Note: the PDK is modified. The flow below ran on IHP SG13G2 with a modified .lib file, in which the cells' delays, pin capacitances and power were randomly rescaled. The results are therefore not those of the original IHP SG13G2. The other PDK files (.lef, .gds, wire RC) are unchanged.

**src/rtl/blink_meter.sv**
```systemverilog
// blink_meter: measures the half-period of four slow input lines in 1 ms ticks
// and exposes the results, valid flags and enables on the slot bus.
//
// Per-channel state | meaning
// DISARMED          | channel idle or disabled; counter held at 0, waiting for a starting edge
// ARMED             | timing between edges; each edge captures the count and restarts it

module blink_meter #(
    parameter int CLKS_PER_MS = 100_000,
    parameter int CNT_W       = 16
) (
    input  logic        clk,
    input  logic        reset,
    input  logic        cs,
    input  logic        read,
    input  logic        write,
    input  logic [4:0]  addr,
    input  logic [31:0] wr_data,
    output logic [31:0] rd_data,
    input  logic [3:0]  din
);

    localparam int PS_W = (CLKS_PER_MS > 1) ? $clog2(CLKS_PER_MS) : 1;
    localparam logic [PS_W-1:0]  PS_LAST = PS_W'(CLKS_PER_MS - 1);
    localparam logic [CNT_W-1:0] CNT_MAX = {CNT_W{1'b1}};

    typedef enum logic {
        DISARMED = 1'b0,
        ARMED    = 1'b1
    } state_t;

    logic [3:0]      sync1_q, sync1_d;
    logic [3:0]      sync2_q, sync2_d;
    logic [3:0]      prev_q, prev_d;
    logic [PS_W-1:0] presc_q, presc_d;
    logic [3:0]      en_q, en_d;
    logic [3:0]      valid_q, valid_d;
    state_t          state_q  [4];
    state_t          state_d  [4];
    logic [CNT_W-1:0] cnt_q    [4];
    logic [CNT_W-1:0] cnt_d    [4];
    logic [CNT_W-1:0] period_q [4];
    logic [CNT_W-1:0] period_d [4];

    logic       tick;
    logic       wr_en;
    logic [3:0] edge_det;
    logic [3:0] clr;
    logic       unused_ok;

    // read strobes have no side effects, and only the low nibble of write data matters
    assign unused_ok = ^{read, wr_data[31:4]};

    assign wr_en    = cs && write;
    assign edge_det = sync2_q ^ prev_q;
    assign tick     = (presc_q == PS_LAST);

    always_comb begin
        sync1_d = din;
        sync2_d = sync1_q;
        prev_d  = sync2_q;
        presc_d = tick ? '0 : presc_q + PS_W'(1);
        en_d    = (wr_en && addr == 5'd5) ? wr_data[3:0] : en_q;
        clr     = (wr_en && addr == 5'd4) ? wr_data[3:0] : 4'b0;
    end

    always_comb begin
        for (int i = 0; i < 4; i++) begin
            state_d[i]  = state_q[i];
            cnt_d[i]    = cnt_q[i];
            period_d[i] = period_q[i];
            // clear first so a same-cycle capture below takes priority
            valid_d[i]  = valid_q[i] & ~clr[i];

            if (!en_q[i]) begin
                state_d[i] = DISARMED;
                cnt_d[i]   = '0;
            end else begin
                case (state_q[i])
                    DISARMED: begin
                        if (edge_det[i]) begin
                            cnt_d[i]   = '0;
                            state_d[i] = ARMED;
                        end
                    end
                    ARMED: begin
                        if (edge_det[i]) begin
                            period_d[i] = cnt_q[i];
                            valid_d[i]  = 1'b1;
                            cnt_d[i]    = '0;
                        end else if (tick && cnt_q[i] != CNT_MAX) begin
                            cnt_d[i] = cnt_q[i] + CNT_W'(1);
                        end
                    end
                    default: state_d[i] = DISARMED;
                endcase
            end
        end
    end

    always_ff @(posedge clk) begin
        if (reset) begin
            sync1_q <= '0;
            sync2_q <= '0;
            prev_q  <= '0;
            presc_q <= '0;
            en_q    <= '0;
            valid_q <= '0;
            for (int i = 0; i < 4; i++) begin
                state_q[i]  <= DISARMED;
                cnt_q[i]    <= '0;
                period_q[i] <= '0;
            end
        end else begin
            sync1_q <= sync1_d;
            sync2_q <= sync2_d;
            prev_q  <= prev_d;
            presc_q <= presc_d;
            en_q    <= en_d;
            valid_q <= valid_d;
            for (int i = 0; i < 4; i++) begin
                state_q[i]  <= state_d[i];
                cnt_q[i]    <= cnt_d[i];
                period_q[i] <= period_d[i];
            end
        end
    end

    always_comb begin
        rd_data = 32'b0;
        case (addr)
            5'd0:    rd_data = 32'(period_q[0]);
            5'd1:    rd_data = 32'(period_q[1]);
            5'd2:    rd_data = 32'(period_q[2]);
            5'd3:    rd_data = 32'(period_q[3]);
            5'd4:    rd_data = {24'b0, sync2_q, valid_q};
            5'd5:    rd_data = {28'b0, en_q};
            default: rd_data = 32'b0;
        endcase
    end

endmodule

```
**config.mk**
```make
export PLATFORM = ihp-sg13g2
export DESIGN_NAME = blink_meter
export DESIGN_NICKNAME = d
export VERILOG_FILES = /design/src/rtl/blink_meter.sv
export SDC_FILE = /design/constraint.sdc
export NUM_CORES = 1
export LEC_CHECK = 0
export ABC_AREA = 1
export BUFFER_PORTS_ARGS = -buffer_cell sg13g2_buf_2
export CAP_MARGIN = 0
export CORE_MARGIN = 35
export CORE_UTILIZATION = 40
export DETAILED_ROUTE_END_ITERATION = 12
export LIB_FILES = /design/modified/sg13g2_stdcell_typ_1p20V_25C.lib
export PLACE_DENSITY = 0.57
export SYNTH_ARGS = -nofsm -noshare
export SYNTH_HDL_FRONTEND = slang
export SYNTH_SLANG_ARGS = --single-unit
```
**constraint.sdc**
```tcl
create_clock -name clk -period 1.2 [get_ports clk]
set_clock_uncertainty 0.15 [all_clocks]
set_input_delay 0.12 -clock clk [delete_from_list [all_inputs] [get_ports clk]]
set_output_delay 0.12 -clock clk [all_outputs]
set_load 0.005 [all_outputs]
```
**ihp-sg13g2_excerpts/config.mk**
```make
# Some lines of ihp-sg13g2/config.mk
# The design's config.mk overrides what is set with ?=.
export DONT_USE_CELLS += \
sg13g2_lgcp_1 \
sg13g2_sighold \
sg13g2_slgcp_1 \
sg13g2_dfrbp_2
export MIN_ROUTING_LAYER    ?= Metal2
export MAX_ROUTING_LAYER    ?= Metal5
```
**ihp-sg13g2_excerpts/tech.lef**
```lef
# Some lines of ihp-sg13g2/lef/sg13g2_tech.lef
LAYER Metal2
  TYPE ROUTING ;
  DIRECTION VERTICAL ;
  PITCH 0.48 ;
  WIDTH 0.20 ;
END Metal2
LAYER Metal3
  TYPE ROUTING ;
  DIRECTION HORIZONTAL ;
  PITCH 0.42 ;
  WIDTH 0.20 ;
END Metal3
LAYER Metal4
  TYPE ROUTING ;
  DIRECTION VERTICAL ;
  PITCH 0.48 ;
  WIDTH 0.20 ;
END Metal4
LAYER Metal5
  TYPE ROUTING ;
  DIRECTION HORIZONTAL ;
  PITCH 0.42 ;
  WIDTH 0.20 ;
END Metal5
# Some lines of ihp-sg13g2/lef/sg13g2_stdcell.lef
SITE CoreSite
  CLASS CORE ;
  SIZE 0.48 BY 3.78 ;
END CoreSite
```
**ihp-sg13g2_excerpts/setRC.tcl**
```tcl
# Some lines of ihp-sg13g2/setRC.tcl
# kohm/um and pF/um, for estimates until the routed wires are extracted.
set_layer_rc -layer Metal2 -resistance 2.53519E-03 -capacitance 1.69121E-04
set_layer_rc -layer Metal3 -resistance 1.54329E-03 -capacitance 1.82832E-04
set_layer_rc -layer Metal4 -resistance 6.31424E-04 -capacitance 1.66454E-04
set_layer_rc -layer Metal5 -resistance 6.84051E-04 -capacitance 8.57431E-05
set_wire_rc -signal -resistance 2.07259E-03 -capacitance 1.73072E-04
set_wire_rc -clock -resistance 2.48603E-03 -capacitance 1.44812E-04
```
**ihp-sg13g2_excerpts/modified/cells.lib**
```liberty
/* Modified .lib (not the original IHP SG13G2 values) */
/* Excerpt of the modified library that the flow read. Cells: for some kinds of gate, the type with
   the most instances after synthesis of run 1. Some cells of the worst setup path after layout of
   run 1 are included. Some of that path's arcs have their delay table, with only the index points
   near the path's slews and loads. Further tables are examples, with their first few index points
   only. Other cells, attributes and tables are omitted. */
/* /design/modified/sg13g2_stdcell_typ_1p20V_25C.lib (modified) */
library (sg13g2_stdcell_typ_1p20V_25C) {
  delay_model : table_lookup;
  capacitive_load_unit (1,pf);
  leakage_power_unit : "1pW";
  time_unit : "1ns";
  voltage_unit : "1V";
  nom_voltage : 1.2;
  power_lut_template (POWER_7x7ds1) {
    variable_1 : input_transition_time;
    variable_2 : total_output_net_capacitance;
  }
  lu_table_template (TIMING_DELAY_7x7ds1) {
    variable_1 : input_net_transition;
    variable_2 : total_output_net_capacitance;
  }
  power_lut_template (passive_POWER_7x1ds1) {
    variable_1 : input_transition_time;
  }
  cell (sg13g2_a21oi_1) {
    area : 9.072;
    cell_leakage_power : 103.029;
    pin (Y) {
      direction : "output";
      function : "!((A1*A2)+B1)";
      timing () {
        related_pin : "A1";
        timing_sense : negative_unate;
        timing_type : combinational;
        cell_rise (TIMING_DELAY_7x7ds1) {
          index_1 ("0.0186, 0.0966, 0.174");
          index_2 ("0.001, 0.0234");
          values ( \
            "0.0370591, 0.141175", \
            "0.0573918, 0.166818", \
            "0.0685219, 0.188377" \
          );
        }
      }
    }
    pin (A1) {
      direction : "input";
      capacitance : 0.00319476;
      rise_capacitance : 0.00316508;
      fall_capacitance : 0.00322444;
    }
    pin (A2) {
      direction : "input";
      capacitance : 0.00323246;
      rise_capacitance : 0.00328157;
      fall_capacitance : 0.00318335;
    }
    pin (B1) {
      direction : "input";
      capacitance : 0.00305099;
      rise_capacitance : 0.00312573;
      fall_capacitance : 0.00297626;
    }
  }
  cell (sg13g2_and3_1) {
    area : 12.7008;
    cell_leakage_power : 148.129;
    pin (X) {
      direction : "output";
      function : "(A*B*C)";
      timing () {
        related_pin : "A";
        timing_sense : positive_unate;
        timing_type : combinational;
        cell_rise (TIMING_DELAY_7x7ds1) {
          index_1 ("0.0186, 0.0966, 0.174");
          index_2 ("0.001, 0.0234");
          values ( \
            "0.0557382, 0.102615", \
            "0.075454, 0.122647", \
            "0.0898064, 0.137951" \
          );
        }
      }
    }
    pin (A) {
      direction : "input";
      capacitance : 0.00192715;
      rise_capacitance : 0.00192174;
      fall_capacitance : 0.00193255;
    }
    pin (B) {
      direction : "input";
      capacitance : 0.00191095;
      rise_capacitance : 0.00194296;
      fall_capacitance : 0.00187894;
    }
    pin (C) {
      direction : "input";
      capacitance : 0.00191708;
      rise_capacitance : 0.00195822;
      fall_capacitance : 0.00187595;
    }
  }
  cell (sg13g2_buf_1) {
    area : 7.2576;
    cell_leakage_power : 137.896;
    pin (X) {
      direction : "output";
      function : "A";
    }
    pin (A) {
      direction : "input";
      capacitance : 0.00244446;
      rise_capacitance : 0.00247615;
      fall_capacitance : 0.00241277;
    }
  }
  cell (sg13g2_buf_8) {
    area : 23.5872;
    pin (X) {
      direction : "output";
      function : "A";
      timing () {
        related_pin : "A";
        timing_sense : positive_unate;
        timing_type : combinational;
        cell_fall (TIMING_DELAY_7x7ds1) {
          index_1 ("0.0186, 0.0966");
          index_2 ("0.001, 0.1872");
          values ( \
            "0.0516935, 0.105439", \
            "0.0821624, 0.1369" \
          );
        }
      }
    }
    pin (A) {
      direction : "input";
      capacitance : 0.00925104;
      rise_capacitance : 0.00940556;
      fall_capacitance : 0.00909654;
    }
  }
  cell (sg13g2_dfrbpq_1) {
    area : 48.9888;
    cell_leakage_power : 556.462;
    pin (Q) {
      direction : "output";
      function : "IQ";
    }
    pin (CLK) {
      direction : "input";
      capacitance : 0.00279738;
      rise_capacitance : 0.00299904;
      fall_capacitance : 0.0025621;
      internal_power () {
        rise_power (passive_POWER_7x1ds1) {
          index_1 ("0.0186, 0.0966, 0.174");
          values ( \
            "0.0162388, 0.0156709, 0.0157097" \
          );
        }
      }
    }
    pin (D) {
      direction : "input";
      capacitance : 0.00143382;
      rise_capacitance : 0.00142363;
      fall_capacitance : 0.00144402;
    }
    pin (RESET_B) {
      direction : "input";
      capacitance : 0.00513753;
      rise_capacitance : 0.00514756;
      fall_capacitance : 0.00512916;
    }
    ff (IQ,IQN) {
      clear : "RESET_B'";
      clocked_on : "CLK";
      next_state : "D";
    }
  }
  cell (sg13g2_dfrbpq_2) {
    area : 50.8032;
    pin (Q) {
      direction : "output";
      function : "IQ";
      timing () {
        related_pin : "CLK";
        timing_sense : non_unate;
        timing_type : rising_edge;
        cell_rise (TIMING_DELAY_7x7ds1) {
          index_1 ("0.0186, 0.0966");
          index_2 ("0.001, 0.0468");
          values ( \
            "0.172503, 0.246422", \
            "0.211179, 0.285089" \
          );
        }
      }
    }
    pin (CLK) {
      direction : "input";
      capacitance : 0.00280685;
      rise_capacitance : 0.00300886;
      fall_capacitance : 0.00257117;
    }
    pin (D) {
      direction : "input";
      capacitance : 0.00143751;
      rise_capacitance : 0.00142746;
      fall_capacitance : 0.00144757;
    }
    pin (RESET_B) {
      direction : "input";
      capacitance : 0.00518203;
      rise_capacitance : 0.00519249;
      fall_capacitance : 0.00517331;
    }
    ff (IQ,IQN) {
      clear : "RESET_B'";
      clocked_on : "CLK";
      next_state : "D";
    }
  }
  cell (sg13g2_inv_1) {
    area : 5.4432;
    cell_leakage_power : 74.3438;
    pin (Y) {
      direction : "output";
      function : "!(A)";
      timing () {
        related_pin : "A";
        timing_sense : negative_unate;
        timing_type : combinational;
        cell_rise (TIMING_DELAY_7x7ds1) {
          index_1 ("0.0186, 0.0966, 0.174");
          index_2 ("0.001, 0.0234");
          values ( \
            "0.0141896, 0.0585789", \
            "0.027485, 0.0878915", \
            "0.0341269, 0.111111" \
          );
        }
      }
      internal_power () {
        related_pin : "A";
        rise_power (POWER_7x7ds1) {
          index_1 ("0.0186, 0.0966, 0.174");
          index_2 ("0.001, 0.0234, 0.039");
          values ( \
            "0.00203462, 0.00261639, 0.00260839", \
            "0.00203401, 0.00229254, 0.00239526", \
            "0.00227988, 0.0022179, 0.00227996" \
          );
        }
      }
    }
    pin (A) {
      direction : "input";
      capacitance : 0.00286745;
      rise_capacitance : 0.0029192;
      fall_capacitance : 0.00281571;
    }
  }
  cell (sg13g2_nand2_1) {
    area : 7.2576;
    cell_leakage_power : 108.869;
    pin (Y) {
      direction : "output";
      function : "!(A*B)";
      internal_power () {
        related_pin : "B";
        rise_power (POWER_7x7ds1) {
          index_1 ("0.0186, 0.0966, 0.174");
          index_2 ("0.001, 0.0234");
          values ( \
            "0.00214833, 0.00231082", \
            "0.00198032, 0.00216089", \
            "0.00210844, 0.00209298" \
          );
        }
      }
    }
    pin (A) {
      direction : "input";
      capacitance : 0.00291479;
      rise_capacitance : 0.00295692;
      fall_capacitance : 0.00287266;
    }
    pin (B) {
      direction : "input";
      capacitance : 0.0030079;
      rise_capacitance : 0.00312699;
      fall_capacitance : 0.0028888;
    }
  }
  cell (sg13g2_nand2_2) {
    area : 10.8864;
    pin (Y) {
      direction : "output";
      function : "!(A*B)";
      timing () {
        related_pin : "A";
        timing_sense : negative_unate;
        timing_type : combinational;
        cell_fall (TIMING_DELAY_7x7ds1) {
          index_1 ("0.0186, 0.0966");
          index_2 ("0.001, 0.0468");
          values ( \
            "0.0183209, 0.0848014", \
            "0.0321184, 0.112124" \
          );
        }
      }
    }
    pin (A) {
      direction : "input";
      capacitance : 0.00564754;
      rise_capacitance : 0.00574106;
      fall_capacitance : 0.00555402;
    }
    pin (B) {
      direction : "input";
      capacitance : 0.00577026;
      rise_capacitance : 0.00601183;
      fall_capacitance : 0.00552869;
    }
  }
  cell (sg13g2_nor2_2) {
    area : 10.8864;
    cell_leakage_power : 140.982;
    pin (Y) {
      direction : "output";
      function : "!(A+B)";
    }
    pin (A) {
      direction : "input";
      capacitance : 0.00504889;
      rise_capacitance : 0.00500911;
      fall_capacitance : 0.00508866;
    }
    pin (B) {
      direction : "input";
      capacitance : 0.00487576;
      rise_capacitance : 0.00500347;
      fall_capacitance : 0.00474803;
    }
  }
  cell (sg13g2_nor2b_2) {
    area : 12.7008;
    pin (Y) {
      direction : "output";
      function : "!(A+!B_N)";
      timing () {
        related_pin : "A";
        timing_sense : negative_unate;
        timing_type : combinational;
        cell_rise (TIMING_DELAY_7x7ds1) {
          index_1 ("0.0966, 0.174");
          index_2 ("0.001, 0.0468, 0.078");
          values ( \
            "0.048227, 0.190108, 0.275004", \
            "0.058001, 0.221673, 0.307779" \
          );
        }
      }
    }
    pin (A) {
      direction : "input";
      capacitance : 0.00493434;
      rise_capacitance : 0.00507034;
      fall_capacitance : 0.00479834;
    }
    pin (B_N) {
      direction : "input";
      capacitance : 0.00233201;
      rise_capacitance : 0.00237077;
      fall_capacitance : 0.00229325;
    }
  }
  cell (sg13g2_o21ai_1) {
    area : 9.072;
    cell_leakage_power : 107.644;
    pin (Y) {
      direction : "output";
      function : "!((A1+A2)*B1)";
      timing () {
        related_pin : "A1";
        timing_sense : negative_unate;
        timing_type : combinational;
        cell_rise (TIMING_DELAY_7x7ds1) {
          index_1 ("0.0186, 0.0966");
          index_2 ("0.001, 0.0234, 0.039");
          values ( \
            "0.0427786, 0.143121, 0.21183", \
            "0.0610229, 0.16386, 0.23275" \
          );
        }
      }
    }
    pin (A1) {
      direction : "input";
      capacitance : 0.00266352;
      rise_capacitance : 0.0027367;
      fall_capacitance : 0.00259035;
    }
    pin (A2) {
      direction : "input";
      capacitance : 0.00263907;
      rise_capacitance : 0.00278676;
      fall_capacitance : 0.00249139;
    }
    pin (B1) {
      direction : "input";
      capacitance : 0.00253561;
      rise_capacitance : 0.0026067;
      fall_capacitance : 0.00246452;
    }
  }
  cell (sg13g2_or2_1) {
    area : 9.072;
    cell_leakage_power : 180.385;
    pin (X) {
      direction : "output";
      function : "(A+B)";
      timing () {
        related_pin : "A";
        timing_sense : positive_unate;
        timing_type : combinational;
        cell_rise (TIMING_DELAY_7x7ds1) {
          index_1 ("0.0186, 0.0966, 0.174");
          index_2 ("0.001, 0.0234");
          values ( \
            "0.0479117, 0.10399", \
            "0.0795008, 0.136024", \
            "0.0998725, 0.157134" \
          );
        }
      }
    }
    pin (A) {
      direction : "input";
      capacitance : 0.00234531;
      rise_capacitance : 0.00233634;
      fall_capacitance : 0.00235428;
    }
    pin (B) {
      direction : "input";
      capacitance : 0.00218226;
      rise_capacitance : 0.00223151;
      fall_capacitance : 0.00213301;
    }
  }
  cell (sg13g2_tiehi) {
    area : 7.2576;
    cell_leakage_power : 89.4218;
    pin (L_HI) {
      direction : "output";
      function : "1";
    }
  }
  cell (sg13g2_xnor2_1) {
    area : 14.5152;
    cell_leakage_power : 259.04;
    pin (Y) {
      direction : "output";
      function : "!(A^B)";
      timing () {
        related_pin : "A";
        timing_sense : non_unate;
        timing_type : combinational;
        cell_rise (TIMING_DELAY_7x7ds1) {
          index_1 ("0.0186, 0.0966");
          index_2 ("0.001, 0.0234");
          values ( \
            "0.0386212, 0.132355", \
            "0.0581758, 0.155194" \
          );
        }
      }
    }
    pin (A) {
      direction : "input";
      capacitance : 0.00466609;
      rise_capacitance : 0.00469363;
      fall_capacitance : 0.00463854;
    }
    pin (B) {
      direction : "input";
      capacitance : 0.0042233;
      rise_capacitance : 0.00424098;
      fall_capacitance : 0.00420562;
    }
  }
}
```
# results with the modified .lib
The excerpt's cells in the synthesized netlist of run 1

Cells by type:

| library cell                  | number | total area (µm²) |
|---|---|---|
| nand2_1                       | 325    | 2358.7 |
| inv_1                         | 258    | 1404.3 |
| dfrbpq_1                      | 169    | 8279.1 |
| o21ai_1                       | 98     | 889.1 |
| a21oi_1                       | 69     | 626.0 |
| buf_1                         | 60     | 435.5 |
| nor2_2                        | 37     | 402.8 |
| and3_1                        | 9      | 114.3 |
| nand2_2                       | 8      | 87.1 |
| nor2b_2                       | 4      | 50.8 |
| xnor2_1                       | 3      | 43.5 |
| buf_8                         | 1      | 23.6 |
| or2_1                         | 1      | 9.1 |
| tiehi                         | 1      | 7.3 |
| types not in the excerpt (15) | 237    | 2211.8 |
| all cells                     | 1280   | 16942.9 |

Slew, load and delay along the final worst setup path of run 1

With extracted wires. A load is pins plus wire; the timer also models wire resistance, so a delay can differ from the table's value at that load.

Path type: register -> register
Launch clock arrival: 0.3050 ns

Arc by arc:

| library cell | timing arc | transitions  | wire delay to the input (ns) | slew at the input (ns) | fanout | load capacitance (pF) | arc delay (ns) | arrival at the output (ns) |
|---|---|---|---|---|---|---|---|---|
| dfrbpq_2     | CLK -> Q   | rise -> rise | 0.0000                       | 0.0213                 | 2      | 0.0099                | 0.1881         | 0.4932 |
| nand3_1      | B -> Y     | rise -> fall | 0.0002                       | 0.0355                 | 2      | 0.0088                | 0.0703         | 0.5636 |
| inv_1        | A -> Y     | fall -> rise | 0.0001                       | 0.0620                 | 1      | 0.0082                | 0.0385         | 0.6022 |
| nand4_1      | A -> Y     | rise -> fall | 0.0002                       | 0.0327                 | 2      | 0.0086                | 0.0813         | 0.6837 |
| inv_1        | A -> Y     | fall -> rise | 0.0001                       | 0.0842                 | 1      | 0.0038                | 0.0327         | 0.7165 |
| nand4_1      | A -> Y     | rise -> fall | 0.0000                       | 0.0250                 | 2      | 0.0073                | 0.0723         | 0.7889 |
| inv_1        | A -> Y     | fall -> rise | 0.0001                       | 0.0754                 | 1      | 0.0045                | 0.0325         | 0.8215 |
| nand4_1      | A -> Y     | rise -> fall | 0.0000                       | 0.0252                 | 2      | 0.0108                | 0.0913         | 0.9128 |
| nor2b_2      | A -> Y     | fall -> rise | 0.0002                       | 0.0996                 | 2      | 0.0110                | 0.0797         | 0.9927 |
| nand4_1      | A -> Y     | rise -> fall | 0.0002                       | 0.0690                 | 1      | 0.0070                | 0.0814         | 1.0742 |
| nand2_2      | A -> Y     | fall -> rise | 0.0000                       | 0.0774                 | 4      | 0.0180                | 0.0434         | 1.1176 |
| nand2_2      | A -> Y     | rise -> fall | 0.0002                       | 0.0362                 | 4      | 0.0426                | 0.0842         | 1.2020 |
| buf_8        | A -> X     | fall -> fall | 0.0007                       | 0.0930                 | 6      | 0.0408                | 0.0923         | 1.2950 |
| nand2_2      | A -> Y     | fall -> rise | 0.0003                       | 0.0262                 | 1      | 0.0064                | 0.0200         | 1.3153 |
| inv_2        | A -> Y     | rise -> fall | 0.0000                       | 0.0215                 | 1      | 0.0056                | 0.0162         | 1.3315 |
| nor2_2       | B -> Y     | fall -> rise | 0.0000                       | 0.0103                 | 1      | 0.0047                | 0.0376         | 1.3691 |

Arrival: 1.3692 ns
Required time: 1.2360 ns
Setup slack: -0.1331 ns

# results with the modified .lib
==> run summary, run 1 <==
area growth from synthesis to layout: 31.1%
root buf cell: buf_8
commonest cells in the netlist: 325 x nand2_1, 258 x inv_1, 169 x dfrbpq_1
share of post-route cells with drive strength above 1: 18.8%
Sinks on Clock Net: 169
proportion of netlist area held by the largest area contributor: 48.9%
count of antenna-violating nets left after detailed routing: 0
number of placement rows: 53
Final Net Count: 1753
leading area contributor after synthesis: dfrbpq_1
TritonCTS clock tree: built
power per unit of standard cell area: 948 mW/mm2
total power consumption of the routed design: 21.1 mW
sum of routed wire segments on Metal2: 19.1 mm
number of iterations in the first detailed-routing pass: 4
worst skew pair latency: 310 ps
routed wl Metal3: 14.4 mm
pre-CTS setup slack: -132 ps
n_diodes: 0
final period utilization: 111%
pins over their fanout limit: 1
critical path class: register to register
status: finished with violations
global-route usage over all layers: 6.00%
Max Transition Viols Final: 0
number of DRC violations after detailed-routing iteration 0: 397
smallest setup slack after layout: -133 ps
most area-consuming cells after synthesis: dfrbpq_1 49%, nand2_1 14%, inv_1 8.3%
count of synthesis-stage warnings from yosys: 1
actual transition at the worst max-transition pin: 177 ps
cts bufs inserted: 49
H-tree levels: 5
Critical Path End Type: register
post-synthesis instance area: 0.0169 mm2
sum of routed wire length over all layers: 34.3 mm
count of cell types in the netlist: 29
vias in the first global route: 8721
worst max-slew margin expressed relative to the limit: 93.0%
count leader, synth: nand2_1
core utilization of the finished layout: 54.0%
Seq/Total Area, Yosys: 48.9%
endpoints failing setup: 67
routed wire length on Metal4: 776 um
final critical delay including setup and external delays: 1330 ps
Syn Area/Cell: 13.2 um2
Clk pin slew, worst setup/hold paths: 20 ps
most instantiated flip-flop cell in the synthesis netlist: dfrbpq_1
antenna violations before repair: 0
max-capacitance violation count: 0
CP Data Required Time: 1240 ps
die width: 276 um
wire length of the first global-routing pass: 54.5 mm
DR WL/cell: 20.0 um
GR Overflow Total: 0
violations in the final reports: max-fanout violations, negative setup slack
die footprint: 0.0761 mm2
kind of start point of the critical path: register
standard cell core area: 0.0412 mm2
Tightest Hold Check Type: input port to register
WP data arrival: 1370 ps
Detail Placement HPWL: 26.6 mm
maximum number of pins on one net before global-route repair: 17
maximum achievable frequency: 750 MHz
via count normalized by instance count: 4.98
initial cell density of the core: 41.2%
highest fanout seen on the critical path: 6
routability congestion estimate: 0.474
floorplan die height: 276 um
RSZ-0062 raised after global routing: yes
leakage dissipation: 1880 nW
post-placement cell count: 1616
gate count of the mapped netlist: 1280
number of DRC violations after detailed routing: 0
TAP cells: 0
DR vias: 8543
peak supply drop: 25400 uV
flop and latch count out of synthesis: 169
count of pins on the block boundary: 78
non-filler instance count after layout: 1715
Max clock buf depth: 3
final hold violation count: 0
count of buffers from port buffering: 32
path summary, 6_finish.rpt:
| kind | start | to | slack (ps) | depth (start not counted) |
|---|---|---|---|---|
| max reg2reg | cnt_q[2][2]$_SDFFE_PP0P_ | cnt_q[2][7]$_SDFFE_PP0P_ | -130 | 15 |
| min reg2reg | sync1_q[2]$_SDFF_PP0_ | prev_d[2]$_SDFF_PP0_ | 80 | 2 |
| max | cnt_q[2][2]$_SDFFE_PP0P_ | cnt_q[2][7]$_SDFFE_PP0P_ | -130 | 15 |
| min | din[3] | sync1_q[3]$_SDFF_PP0_ | 80 | 4 |
repair_timing:
item	4_1_cts	5_1_grt
hold endpoints to repair	14	10
setup endpoints to repair	66	76
setup buffers	25	3
resized for setup	51	49
hold buffers	15	1
pin swaps	12	9
area by class of cell:
| cell class | instances | area [um2] |
|---|---|---|
| inverters | 258 | 1480 |
| flip-flops and latches | 169 | 8290 |
| repair buffers | 261 | 2470 |
| tie cells | 185 | 1340 |
| clock buffers | 50 | 1510 |
| multi-input cells | 783 | 7070 |
| clock inverters | 9 | 49.0 |
| fillers | 2478 | 18900 |
critical path, stage by stage (launching register included):
cell,delay (ps)
dfrbpq_2,190
nand3_1,70
inv_1,40
nand4_1,80
inv_1,30
nand4_1,70
inv_1,30
nand4_1,90
nor2b_2,80
nand4_1,80
nand2_2,40
nand2_2,80
buf_8,90
nand2_2,20
inv_2,20
nor2_2,40
metrics by stage:
stage               hold slack [ps]  TNS (ps)  cell area (um2)
CTS                            58.9     -6160            22000
finish                         81.9     -5810            22200
floorplan                      36.0     -6170            18500
global route                   64.9    -14640            22200
detailed placement             80.7     -5480            19800
global placement               77.7     -4280            19800
flip-flops by register name (all words and copies together), names as in the netlist:
register and cells:
prev_q 4, period_q 64, valid_q 4, en_q 4, prev_d 4, cnt_q 64
sync1_q 4, state_q 4, presc_q 17
cells in the final DEF (no fill, tap or decap), types with 2 or more instances in the layout:
| master | count |
|---|---|
| nand3b_1 | 3 |
| a21o_1 | 6 |
| xnor2_1 | 3 |
| nand3_1 | 125 |
| nor2b_1 | 6 |
| xor2_1 | 3 |
| tiehi | 169 |
| dfrbpq_1 | 162 |
| nor2_1 | 26 |
| nand2_2 | 92 |
| buf_8 | 52 |
| and3_1 | 9 |
| a221oi_1 | 2 |
| nor2_2 | 47 |
| o21ai_1 | 98 |
| buf_16 | 16 |
| inv_2 | 44 |
| nand2b_1 | 15 |
| a21oi_1 | 69 |
| nor2b_2 | 4 |
| inv_1 | 223 |
| dfrbpq_2 | 7 |
| buf_2 | 54 |
| dlygate4sd3_1 | 15 |
| nand4_1 | 27 |
| buf_1 | 170 |
| tielo | 16 |
| nand2_1 | 241 |
| buf_4 | 4 |
power breakdown:
part           switching, mW  internal [mW]
registers            0.00832           11.3
logic                  0.272          0.268
clock network           1.96           7.28
total                   2.24           18.8
layer usage:
| layer | vias to the layer above | share of wire [%] | global-route usage (%) |
|---|---|---|---|
| Metal1 | 4786 | - | - |
| Metal2 | 3624 | 56 | 15.3 |
| Metal3 | 133 | 42 | 9.33 |
| Metal4 | 0 | 2.3 | 0 |
| Metal5 | - | 0 | 0 |
cell families (layout without fill, tap and decap cells):
family          count (synthesis)  after routing  synth area share [%]
flops                         169            169                  48.9
buf+inv                       326            578                  11.5
simple gates                  602            602                  29.5
compound gates                175            175                  9.56
xor+xnor                        6              6                 0.514
other cells                     2            185                0.0857
Power figures use the tool's default switching activity.
==> run 2: changes to the inputs <==
--- a/config.mk
+++ b/config.mk
@@ -8,6 +8,7 @@
 export ABC_AREA = 1
 export BUFFER_PORTS_ARGS = -buffer_cell sg13g2_buf_2
 export CAP_MARGIN = 0
+export CORE_ASPECT_RATIO = 0.8
 export CORE_MARGIN = 35
 export CORE_UTILIZATION = 40
 export DETAILED_ROUTE_END_ITERATION = 12
# results with the modified .lib
==> run summary, run 2 (synthesized netlist as in run 1, its figures left out) <==
n_diodes: 0
Tightest Hold Check Type: register to register
endpoint of the worst register-to-register path: cnt_q[3][5]$_SDFFE_PP0P_
die footprint: 0.0762 mm2
maximum number of pins on one net before global-route repair: 17
largest registers: cnt_q x64, period_q x64, presc_q x17
Sinks on Clock Net: 169
via count normalized by instance count: 4.93
count of antenna-violating nets left after detailed routing: 0
initial cell density of the core: 41.5%
pins over their fanout limit: 1
clock share of power: 43.9%
most used cell, CP: buf_1
combinational share of power: 2.5%
kind of start point of the critical path: register
logic depth of the worst register-to-register path: 18
DR vias: 8536
DR WL/cell: 20.0 um
wire length of the first global-routing pass: 56.1 mm
switching fraction of total power: 10.6%
WP data arrival: 1370 ps
number of DRC violations after detailed routing: 0
critical path's largest stage delay: 180 ps
Max Transition Viols Final: 0
actual transition at the worst max-transition pin: 176 ps
Critical Path End Type: register
Max clock buf depth: 3
antenna violations before repair: 0
area growth from synthesis to layout: 32.1%
Final Net Count: 1768
TAP cells: 0
violations in the final reports: max-fanout violations, negative setup slack
core utilization of the finished layout: 54.8%
endpoints failing setup: 69
die width: 300 um
switching power: 2.24 mW
worst max-slew margin expressed relative to the limit: 93.0%
final hold violation count: 0
power per unit of standard cell area: 941 mW/mm2
max-capacitance violation count: 0
final period utilization: 111%
critical path's slowest cell: dfrbpq_1
Worst R2R Setup Slack: -130 ps
crit path to: cnt_q[3][5]$_SDFFE_PP0P_
status: finished with violations
H-tree levels: 5
buffering stage count on the worst path with inverters included: 11
sum of routed wire length over all layers: 34.6 mm
sequential group share of total power: 53.5%
cts bufs inserted: 49
standard cell core area: 0.0408 mm2
final critical delay including setup and external delays: 1330 ps
most frequent cells in the layout: 245 x nand2_1, 222 x inv_1, 181 x buf_1
startpoint of the lowest-slack register-to-register path: cnt_q[3][2]$_SDFFE_PP0P_
GR Overflow Total: 0
most frequent standard cell in the layout excluding fill and tap cells: nand2_1
peak supply drop: 28500 uV
post-place instance area: 0.0198 mm2
floorplan die height: 254 um
number of DRC violations after detailed-routing iteration 0: 315
number of iterations in the first detailed-routing pass: 5
critical path class: register to register
maximum achievable frequency: 751 MHz
worst path cell trace: nand3_1, buf_1, buf_1, buf_1, buf_1, buf_1, buf_1, buf_1, buf_1, buf_1, buf_1, nor2_2, nand2_1, nand2_1, nand3_1, nand2_2, inv_2, nor2_2
cell-internal power: 18.8 mW
Clk pin slew, worst setup/hold paths: 20 ps
leakage dissipation: 1840 nW
root buf cell: buf_8
TritonCTS clock tree: built
CP Data Required Time: 1230 ps
routability congestion estimate: 0.488
RSZ-0062 raised after global routing: yes
vias in the first global route: 9122
count of pins on the block boundary: 78
smallest setup slack after layout: -132 ps
global-route usage over all layers: 6.06%
count of buffers from port buffering: 32
number of placement rows: 47
cell family with the largest share of critical-path delay: buffers and inverters
Worst path depth: 18
share of post-route cells with drive strength above 1: 19.1%
Detail Placement HPWL: 26.6 mm
design area: 0.0224 mm2
launching element of the worst setup path: cnt_q[3][2]$_SDFFE_PP0P_
highest fanout seen on the critical path: 3
worst skew pair latency: 310 ps
## run 2: changes by cell type in the layout (fill, tap and decap cells not counted), sizes merged
cell,change
buf,+15
dlygate4sd3,+1
## run 2: final cells by class
type | count | area [um2]
timing repair buffer | 276 | 2620
clock buffer | 51 | 1520
inverter | 258 | 1490
multi-input combinational | 783 | 7090
tie | 185 | 1340
fill | 2391 | 18500
clock inverter | 9 | 49.0
sequential | 169 | 8290
## run 2: what timing repair did
action / CTS / global route
setup buffers: 50 / 14
endpoints found under the hold margin: 15 / 0
hold buffers: 16 / 0
endpoints found under the setup margin: 67 / 83
pin swaps: 15 / 12
gates resized for setup: 57 / 51
## run 2: worst register-to-register path: stages, from the launching register on
cell and delay [ps]:
dfrbpq_1 180, nand3_1 80, buf_1 70, buf_1 50, buf_1 50, buf_1 50
buf_1 60, buf_1 50, buf_1 50, buf_1 50, buf_1 50, buf_1 70
nor2_2 50, nand2_1 50, nand2_1 20, nand3_1 50, nand2_2 30, inv_2 20
nor2_2 30
## run 2: per-stage QoR
| stage | setup TNS (ps) | power, mW | cells | hold WS, ps | worst slack [ps] |
|---|---|---|---|---|---|
| 4_1_cts | -5710 | 21.1 | 1729 | 60.7 | -118 |
| 3_3_place_gp | -4290 | 11.8 | 1604 | 79.1 | -105 |
| 2_1_floorplan | -6170 | 11.7 | 1463 | 36.0 | -121 |
| 5_1_grt | -13580 | 21.5 | 1731 | 83.9 | -239 |
| 3_5_place_dp | -6150 | 11.8 | 1604 | 83.8 | -136 |
| 6_report | -6090 | 21.1 | 1731 | 88.5 | -132 |
## run 2: metal layers
layer | track usage (%) | vias to the layer above | routed length (um)
Metal2 | 14.4 | 3639 | 18900
Metal3 | 10.1 | 90 | 15300
Metal1 | - | 4803 | -
Metal5 | 0 | - | 24
Metal4 | 0.0880 | 4 | 429
## run 2: worst min path at each step
stage	startpoint	end	slack, ps	cells after the start
detailed placement	sync1_q[1]$_SDFF_PP0_	prev_d[1]$_SDFF_PP0_	80	2
floorplan	din[0]	sync1_q[0]$_SDFF_PP0_	40	2
CTS	din[0]	sync1_q[0]$_SDFF_PP0_	60	4
global route	din[3]	sync1_q[3]$_SDFF_PP0_	80	4
finish	sync1_q[1]$_SDFF_PP0_	prev_d[1]$_SDFF_PP0_	90	2
global placement	sync1_q[2]$_SDFF_PP0_	prev_d[2]$_SDFF_PP0_	80	2
## run 2: power by group through the flow
stage | Combinational (mW) | Clock [mW] | Sequential (mW)
6_report | 0.534 | 9.25 | 11.3
3_3_place_gp | 0.448 | 0 | 11.4
2_1_floorplan | 0.311 | 0 | 11.4
3_5_place_dp | 0.450 | 0 | 11.4
4_1_cts | 0.517 | 9.33 | 11.3
5_1_grt | 0.594 | 9.59 | 11.3
==> run 3: changes to the inputs <==
--- a/config.mk
+++ b/config.mk
@@ -12,6 +12,7 @@
 export CORE_MARGIN = 35
 export CORE_UTILIZATION = 40
 export DETAILED_ROUTE_END_ITERATION = 12
+export HOLD_SLACK_MARGIN = 0.1
 export LIB_FILES = /design/modified/sg13g2_stdcell_typ_1p20V_25C.lib
 export PLACE_DENSITY = 0.57
 export SYNTH_ARGS = -nofsm -noshare
# results with the modified .lib
==> run summary, run 3 (synthesized netlist as in run 1, its figures left out) <==
pre-CTS setup slack: -136 ps
most frequent cells in the layout: 245 x nand2_1, 220 x inv_1, 181 x buf_1
TritonCTS clock tree: built
worst max-slew margin expressed relative to the limit: 92.9%
standard cell core area: 0.0408 mm2
design area: 0.0226 mm2
leakage dissipation: 1830 nW
most used cell, CP: buf_1
DR vias: 8577
area growth from synthesis to layout: 33.2%
count of buffers from port buffering: 32
post-placement cell count: 1604
kind of start point of the critical path: register
number of iterations in the first detailed-routing pass: 5
endpoints failing setup: 69
routability congestion estimate: 0.488
critical path's largest stage delay: 180 ps
worst path cell trace: nand3_1, buf_1, buf_1, buf_1, buf_1, buf_1, buf_1, buf_1, buf_1, buf_1, buf_1, nor2_2, nand2_1, nand2_1, nand3_1, nand2_2, inv_2, nor2_2
final period utilization: 111%
Critical Path End Type: register
vias in the first global route: 9172
Sinks on Clock Net: 169
via count normalized by instance count: 4.93
count of pins on the block boundary: 78
number of DRC violations after detailed-routing iteration 0: 338
floorplan die height: 254 um
antenna violations before repair: 0
sum of routed wire length over all layers: 34.9 mm
n_diodes: 0
WP data arrival: 1360 ps
setup TNS: -6180 ps
peak supply drop: 28500 uV
TAP cells: 0
number of DRC violations after detailed routing: 0
Multi-input gate area: 0.00709 mm2
final hold violation count: 0
maximum achievable frequency: 752 MHz
post-place instance area: 0.0198 mm2
highest fanout seen on the critical path: 3
Clk pin slew, worst setup/hold paths: 20 ps
die footprint: 0.0762 mm2
flip-flop and latch area: 0.00829 mm2
maximum number of pins on one net before global-route repair: 17
violations in the final reports: max-fanout violations, negative setup slack
CP Data Required Time: 1230 ps
non-filler instance count after layout: 1741
final critical delay including setup and external delays: 1330 ps
global-route usage over all layers: 6.10%
critical path class: register to register
pins over their fanout limit: 1
wire length of the first global-routing pass: 56.5 mm
RSZ-0062 raised after global routing: yes
worst skew pair latency: 310 ps
smallest setup slack after layout: -130 ps
initial cell density of the core: 41.5%
Max clock buf depth: 3
count of antenna-violating nets left after detailed routing: 0
most frequent standard cell in the layout excluding fill and tap cells: nand2_1
GR Overflow Total: 0
H-tree levels: 5
root buf cell: buf_8
cts bufs inserted: 49
power per unit of standard cell area: 934 mW/mm2
Detail Placement HPWL: 26.6 mm
die width: 300 um
Tightest Hold Check Type: input port to register
Max Transition Viols Final: 0
status: finished with violations
total power consumption of the routed design: 21.1 mW
Final Net Count: 1778
critical path's slowest cell: dfrbpq_1
largest registers: cnt_q x64, period_q x64, presc_q x17
FILL cells: 2370
max-capacitance violation count: 0
DR WL/cell: 20.0 um
number of placement rows: 47
share of post-route cells with drive strength above 1: 19.1%
actual transition at the worst max-transition pin: 177 ps
[run 3: changes by cell type in the layout (fill, tap and decap cells not counted)]
cell,change
dlygate4sd3_1,+10
inv_1,-2
inv_2,+2
buf_2,-1
buf_8,+1
[run 3: area by class of cell]
class	instances	area share [%]
clock buffer	51	6.73
clock inverter	9	0.217
inverter	258	6.60
multi-input combinational	783	31.4
sequential	169	36.7
tie	185	5.95
timing repair buffer	286	12.4
[run 3: layer usage]
layer   routed length (um)  global-route usage (%)
Metal5                   0                       0
Metal4                 480                  0.0880
Metal3               15500                    10.2
Metal2               18900                    14.5
[run 3: critical path: cells and delay by family, from the launching register on]
family        cells  cell delay, ps
flops             1             180
buf+inv          11             570
simple gates      7             300
[run 3: timing repair]
action	in CTS	in global routing
pin swaps	15	13
hold buffers	27	0
endpoints found under the hold margin	52	0
resized for setup	57	54
endpoints found under the setup margin	67	84
setup buffers	50	14
[run 3: stage by stage]
| stage | util [%] | hold slack [ps] |
|---|---|---|
| 2_1_floorplan | - | 36.0 |
| 3_3_place_gp | 48.4 | 79.1 |
| 3_5_place_dp | 48.4 | 83.8 |
| 4_1_cts | 54.8 | 109 |
| 5_1_grt | 55.3 | 103 |
| 6_report | 55.3 | 76.5 |
[run 3: worst paths after layout]
kind	startpoint	endpoint	slack (ps)	depth (start not counted)
worst min register to register	sync1_q[0]$_SDFF_PP0_	prev_d[0]$_SDFF_PP0_	100	2
worst min-delay path	addr[0]	en_q[3]$_SDFFE_PP0P_	80	7
worst max-delay path	cnt_q[3][2]$_SDFFE_PP0P_	cnt_q[3][5]$_SDFFE_PP0P_	-130	18
worst max register to register	cnt_q[3][2]$_SDFFE_PP0P_	cnt_q[3][5]$_SDFFE_PP0P_	-130	18
[run 3: power breakdown]
group          total (mW)  internal (mW)  switching, mW
logic               0.567          0.292          0.274
registers            11.3           11.3        0.00750
clock network        9.24           7.29           1.95
total                21.1           18.9           2.23
